`src/rtl/alu_pkg.sv`:
```
// Shared opcode encodings and flag bit positions for the pipelined ALU family.
// Shared by every file of the slice; contains no logic of its own.
package alu_pkg;
   localparam logic [2:0] OP_ADD  = 3'd0;
   localparam logic [2:0] OP_SUB  = 3'd1;
   localparam logic [2:0] OP_AND  = 3'd2;
   localparam logic [2:0] OP_OR   = 3'd3;
   localparam logic [2:0] OP_XOR  = 3'd4;
   localparam logic [2:0] OP_SHL  = 3'd5;
   localparam logic [2:0] OP_SHR  = 3'd6;
   localparam logic [2:0] OP_PASS = 3'd7;

   localparam int FLG_N = 3;
   localparam int FLG_Z = 2;
   localparam int FLG_C = 1;
   localparam int FLG_V = 0;
endpackage

```
`src/rtl/alu_addsub.sv`:
```
// Ripple-carry adder/subtractor: sub=1 computes a + ~b + 1; combinational, no backpressure.
// ovf is signed overflow, taken as carry-into-MSB xor carry-out.
module alu_addsub #(
   parameter int WIDTH = 8
) (
   input  logic [WIDTH-1:0] a,
   input  logic [WIDTH-1:0] b,
   input  logic             sub,
   output logic [WIDTH-1:0] sum,
   output logic             cout,
   output logic             ovf
);
   logic [WIDTH:0]   c;
   logic [WIDTH-1:0] bx;

   assign c[0] = sub;
   assign bx   = b ^ {WIDTH{sub}};

   genvar i;
   generate
      for (i = 0; i < WIDTH; i++) begin : g_fa
         assign sum[i]   = a[i] ^ bx[i] ^ c[i];
         assign c[i+1]   = (a[i] & bx[i]) | (c[i] & (a[i] ^ bx[i]));
      end
   endgenerate

   assign cout = c[WIDTH];
   assign ovf  = c[WIDTH] ^ c[WIDTH-1];
endmodule

```
`src/rtl/alu_pipe_param.sv`:
```
// 2-stage pipelined ALU with NZCV flags; 2-cycle latency, 1 beat/cycle throughput.
// Valid/ready backpressure holds up to 2 beats; in_ready is combinational from out_ready.
module alu_pipe_param #(
   parameter int WIDTH = 8
) (
   input  logic             clk,
   input  logic             rst,
   input  logic             in_valid,
   output logic             in_ready,
   input  logic [WIDTH-1:0] a,
   input  logic [WIDTH-1:0] b,
   input  logic [2:0]       op,
   output logic             out_valid,
   input  logic             out_ready,
   output logic [WIDTH-1:0] result,
   output logic [3:0]       flags
);
   import alu_pkg::*;

   logic             s1_valid;
   logic [WIDTH-1:0] s1_a, s1_b;
   logic [2:0]       s1_op;
   logic             s1_en, s2_en;

   logic [WIDTH-1:0] as_sum;
   logic             as_cout, as_ovf;
   logic [WIDTH-1:0] res_nxt;
   logic             c_nxt, v_nxt;
   logic [3:0]       flags_nxt;

   assign s2_en    = !out_valid || out_ready;
   assign s1_en    = !s1_valid || s2_en;
   assign in_ready = s1_en;

   always_ff @(posedge clk or posedge rst) begin
      if (rst) begin
         s1_valid <= 1'b0;
         s1_a     <= '0;
         s1_b     <= '0;
         s1_op    <= OP_ADD;
      end else if (s1_en) begin
         s1_valid <= in_valid;
         if (in_valid) begin
            s1_a  <= a;
            s1_b  <= b;
            s1_op <= op;
         end
      end
   end

   alu_addsub #(.WIDTH(WIDTH)) u_addsub (
      .a    (s1_a),
      .b    (s1_b),
      .sub  (s1_op == OP_SUB),
      .sum  (as_sum),
      .cout (as_cout),
      .ovf  (as_ovf)
   );

   always_comb begin
      res_nxt = s1_a;
      c_nxt   = 1'b0;
      v_nxt   = 1'b0;
      case (s1_op)
         OP_ADD, OP_SUB: begin
            res_nxt = as_sum;
            c_nxt   = as_cout;
            v_nxt   = as_ovf;
         end
         OP_AND: res_nxt = s1_a & s1_b;
         OP_OR:  res_nxt = s1_a | s1_b;
         OP_XOR: res_nxt = s1_a ^ s1_b;
         OP_SHL: begin
            res_nxt = {s1_a[WIDTH-2:0], 1'b0};
            c_nxt   = s1_a[WIDTH-1];
         end
         OP_SHR: begin
            res_nxt = {1'b0, s1_a[WIDTH-1:1]};
            c_nxt   = s1_a[0];
         end
         default: res_nxt = s1_a;
      endcase
   end

   always_comb begin
      flags_nxt        = '0;
      flags_nxt[FLG_N] = res_nxt[WIDTH-1];
      flags_nxt[FLG_Z] = (res_nxt == '0);
      flags_nxt[FLG_C] = c_nxt;
      flags_nxt[FLG_V] = v_nxt;
   end

   // result/flags only move on a real beat, so they hold through bubbles and stalls
   always_ff @(posedge clk or posedge rst) begin
      if (rst) begin
         out_valid <= 1'b0;
         result    <= '0;
         flags     <= '0;
      end else if (s2_en) begin
         out_valid <= s1_valid;
         if (s1_valid) begin
            result <= res_nxt;
            flags  <= flags_nxt;
         end
      end
   end
endmodule
```
`config.mk`:
```
export PLATFORM = asap7
export DESIGN_NAME = alu_pipe_param
export DESIGN_NICKNAME = d
export VERILOG_FILES = /design/src/rtl/alu_pkg.sv /design/src/rtl/alu_addsub.sv /design/src/rtl/alu_pipe_param.sv
export SDC_FILE = /design/constraint.sdc
export NUM_CORES = 1
export LEC_CHECK = 0
export ABC_AREA = 1
export CAP_MARGIN = 20
export CORE_MARGIN = 1
export CORE_UTILIZATION = 30
export CORNER = WC
export CTS_CLUSTER_SIZE = 24
export DETAILED_ROUTE_END_ITERATION = 10
export DONT_BUFFER_PORTS = 1
export PLACE_DENSITY_LB_ADDON = 0.08
export SYNTH_ARGS = -nofsm -noshare
export SYNTH_HDL_FRONTEND = slang
export SYNTH_SLANG_ARGS = --single-unit
```
`constraint.sdc`:
```
# times in ps, capacitances in fF
create_clock -name clk -period 1220 [get_ports clk]
set_input_delay 0 -clock clk [delete_from_list [all_inputs] [get_ports clk]]
set_output_delay 0 -clock clk [all_outputs]
set_load 1 [all_outputs]
```
==> impl_results.md, run 1 <==
- Status: finished clean
- F_max: slightly above 1000 MHz
- Combinational family with the most area after synthesis: simple AND/OR/NAND/NOR gates
- DRT Wirelength: 770 um
- Worst setup SP type: flip-flop
- Tcrit/Tclk final: 80.9%
- Synthesized area per cell: ~0.14 sq um
- Pin count of the biggest net entering global routing: 33
- Peak VDD IR: about 840 uV
- Critical R2R Launch: s1_op[1]
- Overall Power: 0.0986 mW
- Synthesis-to-finish area growth: 23.2%
- Adder-Cell Fraction of Synth Area: slightly above 4%
- Clock-pin slew on the worst setup and hold paths: around 30 ps
- Simple-gate share of the synthesized area: roughly a third
- Setup WS post-layout: 233 ps
- Fraction of layout cells with a size suffix above 1: between 30% and 40%
- Die area: roughly 170 sq um
- CTS H-Tree Depth: 2
- First-pass GRT wire length: between 1 and 1.5 mm
- Buffer count from post-CTS setup fixing: 0
- Root Driver: BUFx4
- Residual DRC count: 0
- CTS sink cnt: 32
- Critical-path maximum fanout: 8
- Vias in the first global route: about 2400
- Worst Hold Class: primary input to flip-flop
- Initial core utilization: 30.3%
- Final GP Congestion: 0.534
- Synth cell types: 30
- Slew Limit Headroom: between 15 and 20%
- Max-slew violation count: 0
- Static leakage: 382 nW
- Yosys warns: 1
- Hold Path Stages: 5
- I/O Buffers: 0
- 1st-iter DRT viols: 35
- Register area share after synthesis: between 30% and 40%
- Minimum clock period: slightly below 1000 ps
- Fillers: 626
- Worst setup startpoint: s1_op[1]
- Max Cap Viol: 0
- Top sig layer: M5
- #FFs+latches synth: 32
- PostCTS Resize Cnt: 0
- CP Class: flip-flop to flip-flop
- Pre-Repair DR Iteration Count: 3
- Setup-failing EPs final: 0
- Final Hold Fails: 0
- Worst-Skew Late Latency: 80 ps
- Routed via count: around 2500
- Flop-to-flop setup slack: about 230 ps
- Worst slack, placed: 220 ps
- CTS tree: built
- Hold wc startpoint: out_ready
- Most frequent cells in the layout: BUFx2 (70), INVx1 (33), DFFASRHQNx1 (32), TIEHIx1 (32), NOR2x1 (28)
- Commonest non-fill, non-tap cell in the layout: BUFx2
- Final ANT Viol Nets: 0
- CTS buffer count: 5
- Compound-cell area share of the yosys netlist: approximately 18%
- Routed vias/inst: about 5.6
- Worst R2R End: flags[2]
- Post-DP HPWL: approximately 560 um
- Ant. Diodes: 0
- Pwr dens: about 2300 nW/um^2
- Arr. time, crit path: between 1000 and 1500 ps
- Worst Setup End Kind: flip-flop
- Hold WS: ~4.1 ps
- Worst R2R Path Depth: 19
- Slew at the pin with the worst max-slew slack: 264 ps
- Synthesized area: about 36 sq um
- Clock Skews: approximately 4.4 ps
- Xor-xnor portion of the synthesized cell area: around 3.2%
- Drt wl/cell: between 1.5 and 2 um
- M2 WL: ~350 um
- Hold EP: out_valid
- Core Region: approximately 120 sq um
- M4 WL post-DR: approximately 42 um
- Num ports: 37
- DIE HEIGHT: roughly 13 um
- Total global-route track usage: around 6%
- Ys flop type: DFFASRHQNx1
- Final Net Count: 388
- Synth async-reset ratio: 100%
- Fin Setup TNS: 0 ps
- Cells after synthesis: around 260
- RSZ-0062 raised after global routing: false
- Core Rows: 40
- Worst Path Required: ~1300 ps
- GRT Residual Overflow: 0
- Max Root-Sink Buffers: 2
- Die W: approximately 13 um
- WL M3: between 300 and 400 um
Yosys cell counts, types with 7 or more instances:
master	n	area (sq um)
DFFASRHQNx1	32	12.1
XOR2x2	7	1.12
FAx1	7	1.43
INVx1	34	1.49
NAND3x1	8	1.28
AO21x1	24	2.10
NOR2x1	28	2.45
AND3x1	23	2.01
OAI21x1	17	1.98
NAND2x1	22	1.92
BUFx2	7	0.510
NOR3x1	10	1.60
critical path, stage by stage (launching register included):
cell	delay (ps)
DFFASRHQNx1	153
NAND2x2	67
NOR2x1	71
XOR2x2	69
FAx1	48
FAx1	46
INVx1	32
FAx1	33
INVx1	29
FAx1	31
INVx1	30
FAx1	41
FAx1	78
FAx1	103
OAI21x1	33
NOR3x1	28
AOI21x1	26
NOR2x1	24
NAND2x1	20
OAI21x1	15
layer usage:
layer  vias up  GRT usage, %
M3          87          11.5
M4          20          1.91
M1         992             -
M5           0          1.65
M2        1373          14.4
M7           -             0
M6           0             0
worst max path at each step:
stage | end | slack, ps | cells past startpoint
6_report | flags[2] | 233 | 19
5_1_grt | flags[2] | 177 | 19
4_1_cts | flags[2] | 217 | 19
3_5_place_dp | flags[2] | 220 | 19
3_3_place_gp | flags[2] | 230 | 19
2_1_floorplan | flags[2] | 280 | 19
cells by family after synthesis:
family,count (synthesis)
AND/OR/NAND/NOR,105
AO/OA/AOI/OAI,59
XOR/XNOR,7
buffers and inverters,52
flip-flops,32
other,1
adder cells (fa/ha/maj),7
area by class of cell:
type                            count  area [sq um]  area share, %
Inverter                           41          1.95           4.46
Multi-Input combinational cell    178          20.2           46.1
Sequential cell                    32          12.1           27.7
Tap cell                           80          2.33           5.33
Clock buffer                        8         0.831           1.90
Timing Repair Buffer               68          4.96           11.3
Tie cell                           32          1.40           3.20
registers in the layout, indices dropped and copies added (netlist names):
signal and cells:
flags 3, out_valid 1, result 8, s1_a 8
s1_b 8, s1_op 3, s1_valid 1
metrics by stage:
| stage | instance area [sq um] | instances | util [%] |
|---|---|---|---|
| finish | 43.8 | 439 | 37.4 |
| global route | 43.8 | 439 | 37.4 |
| CTS | 43.7 | 438 | 37.3 |
| detailed placement | 38.1 | 364 | 32.5 |
| global placement | 38.1 | 364 | 32.5 |
| floorplan | 36.9 | 294 | - |
where the power goes:
group	internal, mW	switching, mW	total (mW)
logic	0.0209	0.0270	0.0482
clock network	0.00916	0.00819	0.0174
registers	0.0274	0.00549	0.0330
timing repair:
item | in CTS | in global routing
hold endpoints to repair | 53 | 1
setup endpoints to repair | 0 | 0
hold buffers | 66 | 1
(Power assumes the default switching activity.)
==> inputs of run 2 (changes only) <==
==> constraint.sdc (replaced) <==
# times in ps, capacitances in fF
create_clock -name clk -period 930 [get_ports clk]
set_input_delay 0 -clock clk [delete_from_list [all_inputs] [get_ports clk]]
set_output_delay 0 -clock clk [all_outputs]
set_load 1 [all_outputs]
==> run 2 against run 1 <==
Net effect:
- register-to-register slack worse by 180 ps
- clock skew up 0.15 ps
- combinational power up 34%
- worst setup slack worse by 180 ps
- non-clock buffer count up 3
- first-iteration DRC count up 5.7%
- final cell count up 0.46%
- clock power up 40%
- die area unchanged
- critical path depth unchanged
- wire length up 5.8%
- largest power group unchanged
==> impl_results.md, run 2 (synthesis results as in run 1) <==
- Pre-Repair DR Iteration Count: 3 (unchanged)
- P_sw: 0.0542 mW (+33%)
- F_max: 1130 MHz (+12%)
- DIE HEIGHT: 12.9 um (unchanged)
- Hold wc startpoint: b[0]
- Clock Skews: 4.50 ps (+0.148 ps)
- CTS buffer count: 5 (unchanged)
- First-pass GRT wire length: 1.29 mm (+4.3%)
- I/O Buffers: 0 (unchanged)
- Slew Limit Headroom: 30.5% (+13 points)
- Setup-failing EPs final: 0 (unchanged)
- Drt wl/cell: 1.85 um (+5.4%)
- Peak VDD IR: 951 uV (+13%)
- CTS H-Tree Depth: 2 (unchanged)
- Final Net Count: 391 (+0.77%)
- Max-slew violation count: 0 (unchanged)
- Switching Share: 41.2% (about the same)
- Post-DP HPWL: 578 um (+2.8%)
- Fraction of layout cells with a size suffix above 1: 31.6% (+0.66 points)
- Core Rows: 40 (unchanged)
- DRT Wirelength: 815 um (+5.8%)
- Routed vias/inst: 5.77 (+2.4%)
- Final Hold Fails: 0 (unchanged)
- Residual DRC count: 0 (unchanged)
- Routed via count: 2544 (+2.9%)
- Ant. Diodes: 0 (unchanged)
- Die W: 12.9 um (unchanged)
- Slew at the pin with the worst max-slew slack: 222 ps (-41.7 ps)
- Final GP Congestion: 0.532 (-0.36%)
- Critical R2R Launch: s1_op[1]
- Die area: 166 sq um (unchanged)
- Core Region: 117 sq um (unchanged)
- Worst setup startpoint: s1_op[1]
- Initial core utilization: 30.3% (unchanged)
- Fin Setup TNS: 0 ps (unchanged)
- Vias in the first global route: 2479 (+2.7%)
- Max Root-Sink Buffers: 2 (unchanged)
- Commonest non-fill, non-tap cell in the layout: BUFx2
- Fin cells: 441 (+0.46%)
- GRT Residual Overflow: 0 (unchanged)
- Pin count of the biggest net entering global routing: 33 (unchanged)
- RSZ-0062 raised after global routing: false
- Worst setup SP type: flip-flop
- Arr. time, crit path: 956 ps (-104 ps)
- Worst Hold Class: primary input to flip-flop
- CTS sink cnt: 32 (unchanged)
- Gate power share: 49.3% (+0.4 points)
- Pwr dens: 2980 nW/um^2 (+32%)
- Total global-route track usage: 6.32% (+0.30 points)
- Cell Int Power: 0.0769 mW (+34%)
- M2 Usage GRT: 14.8% (+0.38 points)
- Tcrit/Tclk final: 94.8% (+14 points)
- Share of power burned in registers: 32.3% (-1.2 points)
- Hold WS: 3.44 ps (-0.619 ps)
- Critical-path maximum fanout: 8 (unchanged)
- Synthesis-to-finish area growth: 24.1%
- Worst R2R Path Depth: 19 (unchanged)
- Most frequent cells in the layout: BUFx2 (71), INVx1 (33), DFFASRHQNx1 (32), TIEHIx1 (32), NOR2x1 (27)
- Worst R2R End: flags[2]
- Clock-pin slew on the worst setup and hold paths: 31 ps (about the same)
- Static leakage: 387 nW (+1.4%)
- Placed cells: 367 (+0.82%)
- CP Class: flip-flop to flip-flop
- Max Cap Viol: 0 (unchanged)
- GRT M3 Usage: 12.5% (+0.94 points)
- Worst Path Required: 1004 ps (-289 ps)
- Clk pwr share: 18.5% (+0.9 points)
- Minimum clock period: 882 ps (-105 ps)
- Flop-to-flop setup slack: 48 ps (-185 ps)
- Worst-Skew Late Latency: 79 ps (about the same)
- Most Crowded Layer GR: M2
- Status: finished clean
- CTS tree: built
- Final ANT Viol Nets: 0 (unchanged)
- Num ports: 37 (unchanged)
- 1st-iter DRT viols: 37 (+5.7%)
- Root Driver: BUFx4
- Fillers: 643 (+2.7%)
- Worst Setup End Kind: flip-flop
- M4 Resource Use GR: 2.15% (+0.24 points)
- Top Registers: result (8), s1_a (8), s1_b (8)
- Worst setup path end: flags[2]
[run 2: cell count changes in the layout (fill, tap and decap cells not counted)]
cell	change
NOR2x1	-1
BUFx2	+1
NOR2x2	+1
BUFx8	+1
[run 2: worst max-delay path, stage by stage, from the launching register on]
cell	delay (ps)
DFFASRHQNx1	108
NAND2x2	51
NOR2x2	48
XOR2x2	62
FAx1	36
FAx1	48
INVx1	31
FAx1	39
INVx1	30
FAx1	38
INVx1	31
FAx1	49
FAx1	65
FAx1	90
OAI21x1	35
NOR3x1	28
AOI21x1	26
NOR2x1	24
NAND2x1	20
OAI21x1	15
[run 2: timing repair]
| item | 4_1_cts | 5_1_grt |
|---|---|---|
| resized for setup | 0 | 0 |
| setup buffers | 0 | 0 |
| hold endpoints to repair | 53 | 1 |
| hold buffers | 66 | 1 |
[run 2: per-stage QoR]
| stage | total power [mW] | setup slack, ps | area [sq um] | utilization [%] |
|---|---|---|---|---|
| floorplan | 0.0981 | 15.9 | 36.9 | - |
| global placement | 0.103 | 49.8 | 38.3 | 32.7 |
| detailed placement | 0.103 | 42.3 | 38.3 | 32.7 |
| CTS | 0.133 | 35.9 | 44.0 | 37.5 |
| global route | 0.138 | 0.152 | 44.1 | 37.6 |
| finish | 0.131 | 48.1 | 44.1 | 37.6 |
[run 2: final cells by class]
class	instances	area (sq um)	share of cell area, %
Clock buffer	7	0.860	1.95
Tie cell	32	1.40	3.17
Sequential cell	32	12.1	27.5
Timing Repair Buffer	71	5.18	11.7
Inverter	41	1.95	4.43
Multi-Input combinational cell	178	20.2	45.9
Tap cell	80	2.33	5.29
[run 2: routing by layer]
layer / wire length (um) / vias to the layer above
M2: 365 / 1455
M1: - / 996
M4: 48 / 15
M3: 387 / 78
M5: 14 / 0
M7: 0 / -
M6: 0 / 0
[run 2: power groups by stage]
stage | clock network, mW | registers, mW | logic, mW
after global routing | 0.0258 | 0.0430 | 0.0690
after detailed placement | 0 | 0.0432 | 0.0597
after floorplan | 0 | 0.0426 | 0.0555
final | 0.0243 | 0.0424 | 0.0648
after global placement | 0 | 0.0431 | 0.0599
after CTS | 0.0247 | 0.0425 | 0.0656
[run 2: worst min path at each step]
stage           endpoint  cells past startpoint
2_1_floorplan  out_valid                      1
3_3_place_gp   out_valid                      1
3_5_place_dp   out_valid                      1
4_1_cts          s1_b[0]                      4
5_1_grt          s1_b[6]                      4
6_report         s1_b[0]                      4
==> inputs of run 3 (changes only) <==
==> constraint.sdc (replaced) <==
# times in ps, capacitances in fF
create_clock -name clk -period 1070 [get_ports clk]
set_input_delay 0 -clock clk [delete_from_list [all_inputs] [get_ports clk]]
set_output_delay 0 -clock clk [all_outputs]
set_load 1 [all_outputs]
==> run 3 against run 2 <==
Net effect:
- die area unchanged
- final cell count up 0.45%
- non-clock buffer count up 1
- combinational power down 14%
- clock skew about the same
- critical endpoint unchanged
==> impl_results.md, run 3 (synthesis results as in run 1) <==
- Status: finished clean
- CTS sink cnt: 32 (unchanged)
- Hold_buf cts: 66 (unchanged)
- 1st-iter DRT viols: 33 (-11%)
- Setup WS post-layout: 156 ps (+108 ps)
- Slew at the pin with the worst max-slew slack: 259 ps (+36.8 ps)
- Clock Skews: 4.52 ps (+0.0151 ps)
- CTS buffer count: 5 (unchanged)
- PostCTS Resize Cnt: 0 (unchanged)
- RSZ-0062 raised after global routing: false
- Root Driver: BUFx4
- GRT Residual Overflow: 0 (unchanged)
- Cells along the critical path: NAND2x2, NOR2x1, XOR2x2, FAx1, FAx1, INVx1, FAx1, INVx1, FAx1, INVx1, FAx1, FAx1, FAx1, OAI21x1, NOR3x1, AOI21x1, NOR2x1, NAND2x1, OAI21x1
- Final GP Congestion: 0.540 (+1.5%)
- Final Hold Fails: 0 (unchanged)
- Cell Int Power: 0.0658 mW (-14%)
- Routed vias/inst: 5.72 (-0.76%)
- CTS tree: built
- Multi-input gate area: 20.2 sq um (-0.29%)
- Worst-Skew Late Latency: 80 ps (about the same)
- Fraction of layout cells with a size suffix above 1: 31.7% (+0.10 points)
- Pwr dens: 2560 nW/um^2 (-14%)
- Arr. time, crit path: 987 ps (+32 ps)
- Crit path largest cell delay: 108 ps (about the same)
- Vias in the first global route: 2420 (-2.4%)
- Pin count of the biggest net entering global routing: 33 (unchanged)
- Top Registers: result (8), s1_a (8), s1_b (8)
- Hold WS: 4.94 ps (+1.51 ps)
- Residual DRC count: 0 (unchanged)
- Worst setup SP type: flip-flop
- Routed via count: 2536 (-0.31%)
- Overall Power: 0.113 mW (-14%)
- Slew Limit Headroom: 19.0% (-12 points)
- DIE HEIGHT: 12.9 um (unchanged)
- Ant. Diodes: 0 (unchanged)
- DP Area: 38.2 sq um (-0.34%)
- Pre-Repair DR Iteration Count: 3 (unchanged)
- Slowest-stage cell, CP: DFFASRHQNx1
- Die W: 12.9 um (unchanged)
- P_sw: 0.0465 mW (-14%)
- Minimum clock period: 914 ps (+32.5 ps)
- Initial core utilization: 30.3% (unchanged)
- Peak VDD IR: 821 uV (-14%)
- Switching Share: 41.3% (+0.052 points)
- Worst Setup End Kind: flip-flop
- First-pass GRT wire length: 1.25 mm (-2.8%)
- Clk pwr share: 17.6% (-0.9 points)
- Register area: 12.1 sq um (unchanged)
- Final ANT Viol Nets: 0 (unchanged)
- Crit path top cell by count: FAx1
- Worst Path Required: 1143 ps (+139 ps)
- CP Class: flip-flop to flip-flop
- Critical-path maximum fanout: 8 (unchanged)
- Worst slack, placed: 152 ps (+110 ps)
- Clock-pin slew on the worst setup and hold paths: 30 ps (about the same)
- Total global-route track usage: 6.17% (-0.15 points)
- Static leakage: 386 nW (-0.38%)
- I/O Buffers: 0 (unchanged)
- Final Instance Area: 44.1 sq um (about the same)
- Share of power burned in registers: 32.7% (+0.4 points)
- Die area: 166 sq um (unchanged)
- Core Rows: 40 (unchanged)
- DRT Wirelength: 785 um (-3.7%)
- Fillers: 649 (+0.93%)
- Worst Hold Class: primary input to flip-flop
- Commonest non-fill, non-tap cell in the layout: BUFx2
- Max Cap Viol: 0 (unchanged)
- Tcrit/Tclk final: 85.5% (-9.4 points)
- Max Root-Sink Buffers: 2 (unchanged)
- Setup-failing EPs final: 0 (unchanged)
- Core Region: 117 sq um (unchanged)
- Buffer count from post-CTS setup fixing: 0 (unchanged)
- Fin Setup TNS: 0 ps (unchanged)
- Drt wl/cell: 1.77 um (-4.1%)
- Max-slew violation count: 0 (unchanged)
- Num ports: 37 (unchanged)
- F_max: 1090 MHz (-3.6%)
- Synthesis-to-finish area growth: 24.0% (about the same)
- Final Net Count: 392 (+0.26%)
- Gate power share: 49.7% (+0.4 points)
- Post-DP HPWL: 574 um (-0.73%)
- CTS H-Tree Depth: 2 (unchanged)
- Most frequent cells in the layout: BUFx2 (74), INVx1 (33), DFFASRHQNx1 (32), TIEHIx1 (32), NOR2x1 (28)
-- run 3: metrics by stage --
stage,util [%],cells
finish,37.6,443
detailed placement,32.6,366
global route,37.6,443
CTS,37.4,440
floorplan,-,294
global placement,32.6,366
-- run 3: worst paths after layout --
| check | start | endpoint | slack [ps] | cells after the start |
|---|---|---|---|---|
| hold reg to reg | result[1] | result[1] | 112 | 2 |
| hold / removal | out_ready | out_valid | 5 | 5 |
| min in group asynchronous | rst | result[2] | 20 | 4 |
| max in group asynchronous | rst | s1_b[5] | 999 | 4 |
| setup / recovery | s1_op[1] | flags[2] | 156 | 19 |
| setup reg to reg | s1_op[1] | flags[2] | 156 | 19 |
-- run 3: routing by layer --
metal	GRT usage, %	routed length (um)	vias to the layer above
M5	1.60	20	0
M4	2.32	48	22
M3	12.0	367	99
M1	-	-	1000
M7	0	0	-
M6	0	0	0
M2	14.3	349	1415
-- run 3: power groups by stage --
| stage | Combinational, mW | Sequential, mW | Clock [mW] |
|---|---|---|---|
| after floorplan | 0.0482 | 0.0370 | 0 |
| after detailed placement | 0.0516 | 0.0375 | 0 |
| after global routing | 0.0601 | 0.0374 | 0.0212 |
| after global placement | 0.0519 | 0.0375 | 0 |
| after CTS | 0.0567 | 0.0370 | 0.0205 |
| final | 0.0560 | 0.0369 | 0.0198 |
-- run 3: layout make-up --
class / instances / share of cell area (%)
Sequential cell: 32 / 27.5
Tie cell: 32 / 3.18
Timing Repair Buffer: 72 / 11.9
Inverter: 41 / 4.43
Clock buffer: 8 / 1.89
Tap cell: 80 / 5.29
Multi-Input combinational cell: 178 / 45.8
-- run 3: worst max-delay path: cells and delay by family (launching register included) --
family / cells / cell delay, ps
adder cells (fa/ha/maj): 7 / 382
AND/OR/NAND/NOR: 5 / 183
flip-flops: 1 / 108
buffers and inverters: 3 / 92
AO/OA/AOI/OAI: 3 / 76
XOR/XNOR: 1 / 64
